$ cat config.mk
export PLATFORM = ihp-sg13g2
export DESIGN_NAME = clkdiv_prog_flat
export DESIGN_NICKNAME = d
export VERILOG_FILES = /design/src/rtl/clkdiv_prog_pkg.sv /design/src/rtl/clkdiv_prog_if.sv /design/src/rtl/clkdiv_prog.sv /design/src/flat_wrapper.sv
export SDC_FILE = /design/constraint.sdc
export NUM_CORES = 1
export LEC_CHECK = 0
export ABC_AREA = 1
export BUFFER_PORTS_ARGS = -buffer_cell sg13g2_buf_4
export CORE_ASPECT_RATIO = 0.8
export CORE_UTILIZATION = 30
export DETAILED_ROUTE_END_ITERATION = 12
export SETUP_SLACK_MARGIN = 0.15
export SLEW_MARGIN = 20
export SYNTH_ARGS = -nofsm -noshare
export SYNTH_HDL_FRONTEND = slang
export SYNTH_SLANG_ARGS = --single-unit
export TNS_END_PERCENT = 1
$ cat constraint.sdc
create_clock -name clk100MHz -period 6.4 [get_ports clk100MHz]
set_input_delay 1.6 -clock clk100MHz [delete_from_list [all_inputs] [get_ports clk100MHz]]
set_output_delay 1.6 -clock clk100MHz [all_outputs]
set_load 0.03 [all_outputs]
$ cat src/rtl/clkdiv_prog_pkg.sv
// Shared constants for the programmable clock divider: common divisors on the 100 MHz clock
// and the smallest divisor the divider accepts.
package clkdiv_prog_pkg;

    localparam int unsigned DIV_1HZ      = 100000000;
    localparam int unsigned DIV_1KHZ     = 100000;
    localparam int unsigned DIV_DEBOUNCE = 1000000;  // 10 ms
    localparam int unsigned MIN_DIV      = 2;

endpackage

$ cat src/rtl/clkdiv_prog_if.sv
// Control/status bundle of the clock divider: divisor load and enables in, waveform and
// status flags out.
interface clkdiv_prog_if #(
    parameter int unsigned WIDTH = 27
);

    logic             en;
    logic             sync_clr;
    logic             div_load;
    logic [WIDTH-1:0] div_val;
    logic             clk_out;
    logic             tick;
    logic             pending;
    logic             load_err;
    logic [WIDTH-1:0] count;

    modport master (
        output en, sync_clr, div_load, div_val,
        input  clk_out, tick, pending, load_err, count
    );

    modport slave (
        input  en, sync_clr, div_load, div_val,
        output clk_out, tick, pending, load_err, count
    );

endinterface

$ cat src/rtl/clkdiv_prog.sv
// Runtime-programmable divider on clk100MHz: square wave plus one-cycle tick per period, with
// the divisor swapped in only at a period boundary or on a synchronous restart.
module clkdiv_prog
    import clkdiv_prog_pkg::*;
#(
    parameter int unsigned WIDTH       = 27,
    parameter int unsigned DEFAULT_DIV = 100000000
) (
    input logic           clk100MHz,
    input logic           rst,
    clkdiv_prog_if.slave  bus
);

    logic [WIDTH-1:0] cnt_q, cnt_d;
    logic [WIDTH-1:0] active_q, active_d;
    logic [WIDTH-1:0] shadow_q, shadow_d;
    logic             pending_q, pending_d;
    logic             tick_q, tick_d;
    logic             clk_q, clk_d;
    logic             err_q, err_d;

    logic             load_ok;
    logic             tc;
    logic             commit;
    logic [WIDTH-1:0] next_div;
    logic [WIDTH-1:0] cnt_inc;
    logic [WIDTH-1:0] high_len;

    assign load_ok  = bus.div_load && (bus.div_val >= WIDTH'(MIN_DIV));
    assign tc       = bus.en && (cnt_q == active_q - WIDTH'(1));
    assign cnt_inc  = cnt_q + WIDTH'(1);
    assign high_len = active_q - (active_q >> 1);
    // A load in the same cycle as a boundary bypasses the shadow register.
    assign commit   = load_ok || pending_q;
    assign next_div = load_ok ? bus.div_val : shadow_q;

    always_comb begin
        cnt_d     = cnt_q;
        active_d  = active_q;
        shadow_d  = shadow_q;
        pending_d = pending_q;
        clk_d     = clk_q;
        tick_d    = 1'b0;
        err_d     = bus.div_load && !load_ok;

        if (load_ok) begin
            shadow_d  = bus.div_val;
            pending_d = 1'b1;
        end

        if (bus.sync_clr) begin
            cnt_d = '0;
            clk_d = 1'b1;
            if (commit) begin
                active_d  = next_div;
                pending_d = 1'b0;
            end
        end else if (!bus.en) begin
            // Frozen: counter and waveform hold, only the shadow can be updated.
        end else if (tc) begin
            cnt_d  = '0;
            tick_d = 1'b1;
            clk_d  = 1'b1;
            if (commit) begin
                active_d  = next_div;
                pending_d = 1'b0;
            end
        end else begin
            cnt_d = cnt_inc;
            clk_d = (cnt_inc < high_len);
        end
    end

    always_ff @(posedge clk100MHz or negedge rst) begin
        if (!rst) begin
            cnt_q     <= '0;
            active_q  <= WIDTH'(DEFAULT_DIV);
            shadow_q  <= WIDTH'(DEFAULT_DIV);
            pending_q <= 1'b0;
            tick_q    <= 1'b0;
            clk_q     <= 1'b0;
            err_q     <= 1'b0;
        end else begin
            cnt_q     <= cnt_d;
            active_q  <= active_d;
            shadow_q  <= shadow_d;
            pending_q <= pending_d;
            tick_q    <= tick_d;
            clk_q     <= clk_d;
            err_q     <= err_d;
        end
    end

    assign bus.count    = cnt_q;
    assign bus.clk_out  = clk_q;
    assign bus.tick     = tick_q;
    assign bus.pending  = pending_q;
    assign bus.load_err = err_q;

endmodule
$ cat src/flat_wrapper.sv
// flat-port wrapper written by rule: the top's interface ports become plain ports
module clkdiv_prog_flat import clkdiv_prog_pkg::*;
#(
    parameter int unsigned WIDTH       = 27,
    parameter int unsigned DEFAULT_DIV = 100000000
)
  (clk100MHz, rst, bus_en, bus_sync_clr, bus_div_load, bus_div_val, bus_clk_out, bus_tick, bus_pending, bus_load_err, bus_count);
  clkdiv_prog_if #(.WIDTH(WIDTH)) bus_i ();
  input logic clk100MHz;
  input logic rst;
  input wire logic [$bits(bus_i.en)-1:0] bus_en;
  input wire logic [$bits(bus_i.sync_clr)-1:0] bus_sync_clr;
  input wire logic [$bits(bus_i.div_load)-1:0] bus_div_load;
  input wire logic [$bits(bus_i.div_val)-1:0] bus_div_val;
  output wire logic [$bits(bus_i.clk_out)-1:0] bus_clk_out;
  output wire logic [$bits(bus_i.tick)-1:0] bus_tick;
  output wire logic [$bits(bus_i.pending)-1:0] bus_pending;
  output wire logic [$bits(bus_i.load_err)-1:0] bus_load_err;
  output wire logic [$bits(bus_i.count)-1:0] bus_count;
  assign bus_i.en = bus_en;
  assign bus_i.sync_clr = bus_sync_clr;
  assign bus_i.div_load = bus_div_load;
  assign bus_i.div_val = bus_div_val;
  assign bus_clk_out = bus_i.clk_out;
  assign bus_tick = bus_i.tick;
  assign bus_pending = bus_i.pending;
  assign bus_load_err = bus_i.load_err;
  assign bus_count = bus_i.count;
  clkdiv_prog #(.WIDTH(WIDTH), .DEFAULT_DIV(DEFAULT_DIV)) u_core (.clk100MHz(clk100MHz), .rst(rst), .bus(bus_i));
endmodule
==> results of run 1 <==
## logic make-up after synthesis
kind of cell	count (synthesis)
AOI/OAI and AO/OA	121
xor gates and xnor gates	77
buffers and inverters	115
DFF	85
muxes	2
and+or+nand+nor	339
## cells in the final DEF, fill, tap and decap left out, drive strengths merged, types with 11 or more instances in the layout
master	synthesis	routed
a21oi	38	38
nor2b	22	22
nand3	25	25
nor4	11	11
xnor2	66	66
nand2	161	161
inv	86	97
dfrbpq	85	85
nand2b	27	27
buf	29	112
nor2	67	67
xor2	11	11
o21ai	72	72
## flip-flops by register name, indices dropped and copies added (netlist names)
signal and cells:
u_core.bus.load_err 1, u_core.shadow_q 27, u_core.bus.tick 1, u_core.active_q 27, u_core.bus.count 27, u_core.bus.pending 1
u_core.bus.clk_out 1
## per-stage QoR
step	power [uW]	instances	hold slack, ns	utilization [%]	area [um^2]
final	1590	833	0.308	35.2	11800
after global routing	1650	833	0.337	35.2	11800
after CTS	1600	833	0.318	35.2	11800
after detailed placement	1040	805	0.310	32.7	11000
after global placement	1030	805	0.295	32.7	11000
after floorplan	979	739	0.274	-	10300
## routing by layer
layer   track usage [%]  share of wire, %  vias to the layer above
Metal1                -                 -                     2601
Metal2             12.2                47                     2088
Metal3             10.6                52                       39
Metal4                0               1.2                        0
Metal5                0                 0                        -
## power by group
group	switching [uW]	internal (uW)	total, uW
clock network	175	379	555
logic	137	101	239
registers	30.2	763	793
## final cells by class
cell class / count / area (um^2) / share of cell area, %
repair buffers: 95 / 1140 / 9.64
multi-input cells: 539 / 5230 / 44.3
clock inverters: 11 / 59.9 / 0.507
inverters: 86 / 475 / 4.02
clock buffers: 17 / 749 / 6.34
flip-flops and latches: 85 / 4160 / 35.2
## worst min-delay path, delay by kind of cell, from the launching register on
kind          cells  cell delay, ns
simple gates      2            0.09
flops             1            0.18
## final timing paths
kind                                                          to  slack (ns)  cells past startpoint
worst max-delay path             u_core.active_q[18]$_DFFE_PN1P_        2.81                     20
worst min-delay path              u_core.bus.clk_out$_DFFE_PN0P_        0.31                      2
worst max register to register   u_core.active_q[18]$_DFFE_PN1P_        3.15                     25
worst min register to register    u_core.bus.clk_out$_DFFE_PN0P_        0.31                      2
max in group asynchronous       u_core.bus.count[12]$_DFFE_PN0P_        3.91                      5
min in group asynchronous          u_core.shadow_q[23]$_DFF_PN1_        1.52                      1
## Yosys cell counts (all sizes together)
library cell,number,area [um^2]
nand2b,27,261
buf,29,434
a22oi,8,86.8
xor2,11,160
nor3,9,103
a21o,3,38.1
and2,1,9.07
a21oi,38,405
xnor2,66,958
nor2b,22,207
dfrbpq,85,4160
o21ai,72,653
mux2,2,36.3
nor2,67,573
nand4,10,109
and3,1,12.7
nand3,25,227
or2,4,36.3
nand2,161,1210
and4,1,14.5
inv,86,475
nor4,11,131
==> results.txt, run 1 <==
Sequential elements use 40.4% of the synthesized area. In this design, the stage delay of the slowest critical-path cell is 0.23 ns. The wire-length estimate of the detail-placed layout is 16500 um.

Data on the critical path arrives at its endpoint at 3.76 ns. The count of final hold-check violations is 0. Across all setup checks in the final design, the least slack found is 2.81 ns.

STA classifies the critical path startpoint as an input port. In this run, post-CTS repair resized a total of 0 instances. The worst setup skew after layout was 0.00863 ns; the tap cell instance count was 0. The clock-pin slew on the worst setup and hold paths was 0.03 ns; the Metal2 wire length was 9380 um. The tools report the number of max-fanout violations in the final report as 1. The clock tree buffer depth is 2, and the number of distinct library cells after synthesis is 35. Max-cap violations in this run came to 0. The area of the placeable core is 0.0336 mm^2. The total number of yosys warnings was 1; the xor and xnor fraction of the mapped netlist area was 10.8%. Global routing used 5.69% of the available tracks across all layers. The checks that failed: fanout limit.

The tools report the post-CTS repair timing setup buffer count as 0. The tools report the launch point of the worst path as bus_en. The detail-routed via count per cell works out to 5.68. Setup repair after global routing left no endpoint under its margin. The simple-gate share of the synthesized area is 28.1%, and the buffering stage count on the worst path with inverters included is 6.

Critical path's most frequent cell: buf_1. Fill cells in the final layout number 2180. Across all layers, the routed design uses 4728 vias. The congestion estimate from routability-driven global placement came to 0.510.

The synthesized netlist occupies a cell area of 0.0103 mm^2. For the length of the first detailed-routing pass in iterations, the log shows 4. The count of buffers added on input and output ports is 62. Dividing the detail-routed wire length by the instance count gives 23.9 um. The critical path is of the in2reg type.

Timing would allow up to 279 MHz. Standard cell with the maximum stage delay on the critical path: nor4_1. The total wire length was 19900 um; the starting DRC count in detailed routing was 162. Combinational family with the most area after synthesis: simple AND/OR/NAND/NOR gates. Counting the buffers created by CTS gives 17. At the later pin of the worst-skew pair, clock insertion delay measures 0.30 ns. Traced cell by cell, the critical path runs through buf_4, inv_1, a21oi_1, nand4_1, nor4_1, and2_1, nand4_1, nor4_1, nand3_1, nor2b_1, nand3_1, nor2b_2, a21oi_2, inv_4, nand2_2, buf_1, buf_1, buf_1, nor2_2, a21oi_2. Cells with a size suffix above 1 make up 16.4% of the layout. The worst-case IR drop observed on VDD is 4.94 mV. For the worst setup path, the data required time is 6.57 ns. The compound-cell area share of the yosys netlist is 11.5%. Clock tree synthesis found a total of 85 sinks.

CTS placed an instance of buf_8 at the clock tree root. The portion of netlist area occupied by mux cells works out to 0.352%. The path class of the tightest hold or removal check is reg2reg.

The count of pins over their slew limit is 0, and the total power per unit cell area is 134 mW/mm^2. Synthesis inferred 85 register bits. Each instance of the synthesized netlist takes up on average 13.9 um^2.

The run gives 0 ns as the setup TNS after final layout. The largest delay contributor family on the critical path was simple AND/OR/NAND/NOR gates. The tools report the number of antenna-violating nets in the routed design as 0. The final period demand of the worst path was 3.59 ns; the max-slew headroom at the worst pin was 86.8%. In the final design database the tool counted 856 nets. The cell count after synthesis was 739. The tools report the total congestion overflow after global routing as 0. Along the worst path, the maximum fanout reaches 8. Setup violations remaining at the end of the flow were counted as 0. The final clock period utilization by the worst path was 56.1%. After clock tree synthesis, the flow added hold-fix buffers numbering 0. Prior to clock tree synthesis, the placed netlist has a worst setup slack of 2.53 ns.

For this configuration, the core starts out at a cell density of 30.6%. The floorplan step set the die height to 201 um. Floorplan row count: 43. The first global-routing pass estimated 31700 um of wire.

The overall die width works out to 242 um. The amount of wire on Metal4 after detailed routing came out at 235 um. For the total length of routed Metal3 wires, the log shows 10300 um.

For the via count of the first global-routing pass, the log shows 5007. The die footprint came out at 0.0486 mm^2. The endpoint class of the critical path was a flop. The number of antenna diodes in the final layout is 0.

Counting every net in the synthesized netlist gives 771. TritonCTS built the clock tree. In this run the count of I/O pins placed on the die edge is 63.

The flow ran to the end, but the final reports show violations. The standby leakage power was 1.43 uW; the slew at the pin closest to its max-slew limit was 0.332 ns. The pin count of the biggest net entering global routing is 17. The H-tree was split into 4 levels. For the post-detailed-route DRC marker count, the log shows 0. The source of the worst hold timing path is u_core.bus.clk_out$_DFFE_PN0P_.

Number of antenna violations at the first check in global routing: 0. The synthesis-to-finish area growth works out to 14.7%. Beginning of the worst register-to-register path: u_core.active_q[0]$_DFFE_PN0P_.
No activity file was read; power rests on OpenSTA's default activity.
==> run 2, diff against run 1 <==
--- a/config.mk
+++ b/config.mk
@@ -5,7 +5,7 @@
 export SDC_FILE = /design/constraint.sdc
 export NUM_CORES = 1
 export LEC_CHECK = 0
-export ABC_AREA = 1
+export ABC_AREA = 0
 export BUFFER_PORTS_ARGS = -buffer_cell sg13g2_buf_4
 export CORE_ASPECT_RATIO = 0.8
 export CORE_UTILIZATION = 30
==> constraint.sdc (replaced) <==
create_clock -name clk100MHz -period 2.9 [get_ports clk100MHz]
set_input_delay 0.725 -clock clk100MHz [delete_from_list [all_inputs] [get_ports clk100MHz]]
set_output_delay 0.725 -clock clk100MHz [all_outputs]
set_load 0.03 [all_outputs]
==> results.txt, run 2 <==
The detailed-route via count is 6608. The number of distinct library cells after synthesis is 34, and the Metal2 wire length is 12400 um. The die footprint is 0.0584 mm^2, and the synthesis-to-finish area growth is 10.6%. STA classifies the critical path startpoint as a flop. The portion of netlist area occupied by mux cells was 7.52%; the reported max-cap violation count was 0.

The tools report the source of the worst hold timing path as u_core.shadow_q[23]$_DFF_PN1_. The synthesized netlist devotes 29.7% of its cell area to simple gates. After detailed routing, the average wire length per cell comes to 30.1 um.

The global routing stage identified its most utilized layer as Metal3. In this run the critical register-to-register path is launched from u_core.active_q[7]$_DFFE_PN0P_. Counting the buffers created by CTS gives 17. Wires add up to 30000 um. From left edge to right edge, the die measures 266 um.

The count of pins over their slew limit was 0; the compound-cell area share of the yosys netlist was 13.3%. TritonCTS built the clock tree. CTS built an H-tree with a depth of 4.

The run gives 63 as the number of top-level design ports. Grouping stages by cell kind, the critical path spends the most delay in simple AND/OR/NAND/NOR gates. The first global-routing pass estimated 45900 um of wire. The run gives 14.1% as the Metal3 track demand over resource in global routing.

In the final timing run, aggregate negative setup slack is 0 ns. The most frequent cell after synthesis is dfrbpq_1. The tap cell instance count came out at 0. By area the synthesized netlist is led by dfrbpq_1 33%, mux2_1 7.5%, o21ai_1 5.8%.

The routed design could run at a clock period as short as 2.59 ns. The critical path runs through a total of 13 cells. The number of antenna cells inserted is 0. The number of antenna violations at the first check in global routing came out at 0. The flow ran to the end, but the final reports show violations.

The run gives 1019 as the final-stage net count. Setup violations remaining at the end of the flow were counted as 0. The region available for standard cell placement spans 0.0418 mm^2. In the global route stage, overall resource usage came out at 6.80%. Traced cell by cell, the critical path runs through nor4_1, nand4_1, buf_2, buf_1, xnor2_1, nand4_1, nor4_1, nand4_1, nor2_2, nor2_2, nor2_2, buf_1, mux2_1.

For the worst-case vdd ir drop, the log shows 3.73 mV. The xor and xnor fraction of the mapped netlist area works out to 7.37%. After synthesis, the largest family of logic cells by area is simple AND/OR/NAND/NOR gates. Global-route Metal2 utilization: 12.9%.

The number of hold buffers added after CTS was 0. The arrival time of the worst setup path came out at 2.77 ns. The run gives 24600 um as the HPWL reported at the end of detailed placement. The post-route netlist has 9.14% of its cells at a drive strength greater than 1.

The pin count of the biggest net entering global routing is 17. The number of buffers inserted by port buffering came out at 62. Along the worst path, the maximum fanout reaches 8. The length of the first detailed-routing pass in iterations was 5.

The dominant register cell in the synthesized netlist is dfrbpq_1. The worst setup path is of the reg2reg kind. The total number of yosys warnings was 1. Routability-driven placement finished with a final weighted congestion of 0.497. The post-synthesis average cell area was 13.9 um^2. The floorplan has 48 rows. The cell chosen for the clock root is buf_8. For this run, global-route usage on Metal4 was measured as 0%. At the pin with the least slew margin, the transition time is 0.389 ns.

The delay of the slowest critical-path stage was 0.27 ns. The tools report the post-detailed-route DRC marker count as 0. In this run the worst hold path is classified as reg2reg. Prior to clock tree synthesis, the placed netlist has a worst setup slack of 0.241 ns. Once the floorplan was initialized, standard cells occupied 30.6% of the core.

The count of final hold-check violations is 0, and the clock-pin slew on the worst setup and hold paths is 0.03 ns. The largest total area in the synthesized netlist belongs to dfrbpq_1. Most frequent standard cell in the layout excluding fill and tap cells: buf_1.

Dividing total power by cell area gives a power density of 257 mW/mm^2. The buffering stage count on the worst path with inverters included works out to 3. Setup repair after global routing could not meet its margin everywhere. Across all register-to-register paths, the minimum setup slack is 0.31 ns. STA puts the critical path data required time at 3.08 ns.

The largest individual stage delay along the critical path comes from the cell nor4_1. Headroom to the max-slew limit came out at 84.5%. After detailed routing, the number of vias per cell comes to 6.63. For this design the static power due to leakage is 1.79 uW.

The run gives 386 MHz as the upper clock frequency limit. Counting along the longest clock path gives a buffer depth of 2. The cell count after synthesis is 918.

The number of antenna-violating nets in the routed design came out at 0. The top cell types in the final layout, fill and taps aside, are 89 x buf_1, 85 x dfrbpq_1, 82 x o21ai_1. The checks that failed: fanout limit. The share of synthesized area in the top cell type comes to 32.5%.

The number of flip-flops and latches in the synthesized netlist came out at 85. The run gives 6837 as the via count of the first global-routing pass. Counting every net in the synthesized netlist gives 950.

The run gives 0.311 ns as the final setup slack of the worst path. In this run the critical register-to-register path is captured at u_core.active_q[4]$_DFFE_PN0P_. The run gives 0.0128 mm^2 as the mapped cell area.

STA classifies the critical path endpoint as a flop. The share of the Yosys chip area taken by registers is 32.5%. The routed design uses 16900 um of Metal3 wire.

The tools report the amount of wire on Metal4 after detailed routing as 636 um. The die is 220 um tall. The later pin in the worst-skew pair is clocked with a latency of 0.30 ns.

The end of the critical path was u_core.active_q[4]$_DFFE_PN0P_. Clock tree synthesis found a total of 85 sinks. For this run the aggregate overflow at the end of global routing stands at 0.

The worst setup skew after layout is 0.0109 ns, and the starting DRC count in detailed routing is 292. The final critical path takes up 89.3% of the cycle. The worst register-to-register path has a depth of 13. Sorting the synthesized cells by how often they occur yields 85 x dfrbpq_1, 82 x o21ai_1, 73 x buf_1. The number of max-fanout violations in the final report was 1. Tracing the worst setup path back leads to its startpoint at u_core.active_q[7]$_DFFE_PN0P_.
run 2: cell count changes in the layout (fill, tap and decap cells not counted), sizes merged, moves of 16 or more:
| cell | change |
|---|---|
| nand3b | +16 |
| buf | +57 |
| nor3 | +29 |
| mux2 | +51 |
| or2 | +17 |
| and2 | +19 |
| nand3 | +17 |
| xnor2 | -26 |
| nand4 | +19 |
| nand2 | -90 |
| inv | -48 |
| nor4 | +18 |
run 2: worst min-delay path by stage:
stage / end / cells after the start
global route: u_core.shadow_q[24]$_DFF_PN1_ / 2
floorplan: u_core.shadow_q[13]$_DFF_PN1_ / 2
detailed placement: u_core.shadow_q[24]$_DFF_PN1_ / 2
global placement: u_core.shadow_q[24]$_DFF_PN1_ / 2
CTS: u_core.shadow_q[24]$_DFF_PN1_ / 2
finish: u_core.shadow_q[23]$_DFF_PN1_ / 2
run 2: worst reg2reg max path, stage delays in order (launching register included):
cell,delay (ns)
dfrbpq_1,0.24
nor4_1,0.27
nand4_1,0.15
buf_2,0.12
buf_1,0.08
xnor2_1,0.10
nand4_1,0.14
nor4_1,0.21
nand4_1,0.24
nor2_2,0.18
nor2_2,0.08
nor2_2,0.19
buf_1,0.25
mux2_1,0.20
run 2: routing by layer:
metal	part of all wire [%]	up-vias
Metal1	-	3402
Metal2	41	3072
Metal3	57	131
Metal4	2.1	3
Metal5	0.050	-
run 2: kinds of logic after synthesis:
logic type / Yosys count
AO/OA/AOI/OAI: 171
flip-flops: 85
AND/OR/NAND/NOR: 404
buffers and inverters: 140
XOR/XNOR: 65
multiplexers: 53
run 2: stage by stage:
stage,instances,hold WS (ns),utilization (%),instance area (um^2),total power [uW]
2_1_floorplan,918,0.270,-,12800,2250
3_3_place_gp,966,0.291,31.9,13300,2370
3_5_place_dp,966,0.294,31.9,13300,2380
4_1_cts,994,0.307,33.8,14100,3640
5_1_grt,996,0.328,33.8,14100,3770
6_report,996,0.302,33.8,14100,3630
run 2: area by class of cell:
cell class                      count  area (um^2)
Inverter                           38          207
Sequential cell                    85         4160
Fill cell                        2764        27700
Clock buffer                       17          749
Timing Repair Buffer              152         1550
Clock inverter                     11         59.9
Multi-Input combinational cell    693         7410
run 2: power breakdown:
| part | internal (uW) | switching, uW |
|---|---|---|
| sequential | 1700 | 75.1 |
| clock | 837 | 413 |
| combinational | 253 | 350 |
| total | 2790 | 838 |
run 2: timing repair:
action / 4_1_cts / 5_1_grt
resized for setup: 0 / 1
setup buffers: 0 / 2
hold endpoints to repair: 0 / 0
setup endpoints to repair: 0 / 39
==> run 3, diff against run 2 <==
--- a/config.mk
+++ b/config.mk
@@ -10,6 +10,7 @@
 export CORE_ASPECT_RATIO = 0.8
 export CORE_UTILIZATION = 30
 export DETAILED_ROUTE_END_ITERATION = 12
+export REMOVE_ABC_BUFFERS = 1
 export SETUP_SLACK_MARGIN = 0.15
 export SLEW_MARGIN = 20
 export SYNTH_ARGS = -nofsm -noshare
==> results.txt, run 3 (synthesis gave the netlist of run 2 again) <==
At the later pin of the worst-skew pair, clock insertion delay measures 0.30 ns. The clock-pin slew on the worst setup and hold paths works out to 0.03 ns. The worst path uses 88.3% of the clock period. The final period demand of the worst path is 2.56 ns. The number of H-tree levels came out at 4. The routed layout has 6712 vias. The highest fanout seen on the critical path was 8; the floorplan row count was 48.

The analysis attributes to cell leakage a power of 1.80 uW. In this run the most critical hold path is launched from u_core.shadow_q[22]$_DFF_PN1_. The type of the tightest min-delay check is reg2reg. In this run, the number of DRC markers left after iteration 0 of detailed routing was 355. The tools report the count of pins over their slew limit as 0. The critical path in this run is classified as reg2reg. Largest delay contributor family on the critical path: simple AND/OR/NAND/NOR gates. The arrival time of the worst setup path came out at 2.73 ns.

The slowest stage of the critical path belongs to the cell nor4_1. Setup violations remaining at the end of the flow were counted as 0. Most frequent standard cell in the layout excluding fill and tap cells: dfrbpq_1. Detailed routing placed a total of 15800 um of wire on Metal3.

Register area: 0.00416 mm^2. The count of final hold-check violations was 0; the amount of wire on Metal4 after detailed routing was 664 um. STA classifies the critical path endpoint as a flop. Before antenna repair, the detailed router went through 4 iterations. The run finished, with violations left. The signal on the critical path passes through nor4_1, nand4_1, buf_1, buf_1, or3_1, mux2_1, or2_1, or4_1, nor2_2, buf_1, buf_1, o21ai_1, a22oi_1, nor2_1. The congestion estimate from routability-driven global placement came to 0.504.

The HPWL reported at the end of detailed placement came out at 23800 um. The die covers 0.0584 mm^2. Number of top-level design ports: 63. The tools report the global-route wire length before repair as 46100 um. Together, buffers and inverters on the worst path number 4. Setup repair after global routing could not meet its margin everywhere.

For this run, the top clock speed supported by timing is 390 MHz. After detailed routing, the number of remaining DRC violations is 0. The core utilization of the finished layout is 33.8%, and the detail-routed net length per standard cell is 29.8 um. The layout has 2728 filler cells.

After floorplanning, the core was sized to cover 0.0418 mm^2. In the final layout, the multi-input gates occupy 0.00741 mm^2. The final layout contains 1016 nets.

TritonCTS built the clock tree. Launch point of the worst path: u_core.active_q[7]$_DFFE_PN0P_. The via count of the first global-routing pass came out at 6863. CTS saw 85 sinks. The detail route stage leaves a number of antenna-violating nets equal to 0. For the clock tree buffer depth, the log shows 2.

The cell that appears most often on the critical path is buf_1. In the layout the commonest cells are 85 x dfrbpq_1, 82 x o21ai_1, 80 x buf_1. Number of antenna violations at the first check in global routing: 0. Quantity of hold-fixing buffers added after cts: 0. Number of max-fanout violations in the final report: 1.

In this run the critical register-to-register path is launched from u_core.active_q[7]$_DFFE_PN0P_. The tools report the max-slew headroom at the worst pin as 84.9%. The run gives 13100 um as the Metal2 wire length.

The total overflow left after global routing is 0. The worst setup path is launched from a flop. For this run, the slowest stage of the critical path takes 0.28 ns. Entering global routing, the biggest net connects 17 pins. The checks that failed: fanout limit. Adding up every negative setup slack in the final design gives 0 ns. The total power per unit cell area is 257 mW/mm^2, and the number of antenna cells inserted is 0. Data on the critical path is required at its endpoint by 3.07 ns. The initial utilization of the core area, before any placement, comes to 30.6%.

The vertical die dimension came out at 220 um. For the overall routing resource usage, the log shows 6.74%. In this run the clock root is driven by a buf_8. The worst-case IR drop observed on VDD is 3.54 mV.

The tool flagged a number of max-cap violations equal to 0. For this block, the routed nets add up to 29600 um of wire. The share of cells above drive strength 1 is 9.77%. The detail-routed via count per cell works out to 6.76. The number of buffers inserted by port buffering works out to 62.

The tools report the number of CTS-inserted buffers as 17. The overall die width was 266 um; the synthesis-to-finish area growth was 10.5%. The tap cell instance count came out at 0.

At the pin with the least slew margin, the transition time is 0.380 ns. The tools report the worst setup skew after layout as 0.00582 ns.
-- run 3: per-layer routing --
| metal | vias up | track usage, % | share of wire (%) |
|---|---|---|---|
| Metal4 | 5 | 0 | 2.2 |
| Metal1 | 3397 | - | - |
| Metal3 | 138 | 13.2 | 53 |
| Metal2 | 3172 | 13.7 | 44 |
| Metal5 | - | 0 | 0.14 |
-- run 3: where the power goes --
part           internal, uW  switching (uW)
logic                   254             353
clock network           837             413
registers              1700            73.3
-- run 3: per-stage QoR --
stage	total power [uW]	hold slack [ns]	setup slack, ns	instances	cell area (um^2)
after floorplan	2170	0.270	-0.158	816	11800
after global placement	2380	0.292	0.253	962	13300
after detailed placement	2380	0.295	0.168	962	13300
after CTS	3640	0.311	0.157	990	14100
after global routing	3760	0.334	0.0931	993	14100
final	3640	0.305	0.339	993	14100
-- run 3: area by class of cell --
class	count	share of cell area, %
multi-input combinational	693	52.4
sequential	85	29.5
timing repair buffer	149	10.9
clock buffer	17	5.30
inverter	38	1.46
clock inverter	11	0.424
-- run 3: repair_timing --
item                       4_1_cts  5_1_grt
setup endpoints to repair        0       40
hold endpoints to repair         0        0
setup buffers                    0        3
resized for setup                0        3
-- run 3: path summary, 6_finish.rpt --
| check | to | slack, ns | cells after the start |
|---|---|---|---|
| worst max-delay path | u_core.bus.count[9]$_DFFE_PN0P_ | 0.34 | 14 |
| min in group asynchronous | u_core.shadow_q[21]$_DFF_PN1_ | 0.64 | 1 |
| max in group asynchronous | u_core.bus.count[4]$_DFFE_PN0P_ | 1.50 | 4 |
| worst max register to register | u_core.bus.count[9]$_DFFE_PN0P_ | 0.34 | 14 |
| worst min-delay path | u_core.shadow_q[22]$_DFF_PN1_ | 0.31 | 2 |
| worst min register to register | u_core.shadow_q[22]$_DFF_PN1_ | 0.31 | 2 |
-- run 3: tightest hold or removal path, delay by kind of cell, from the launching register on --
kind / cells / cell delay, ns
AOI/OAI and AO/OA: 1 / 0.06
DFF: 1 / 0.17
and+or+nand+nor: 1 / 0.03
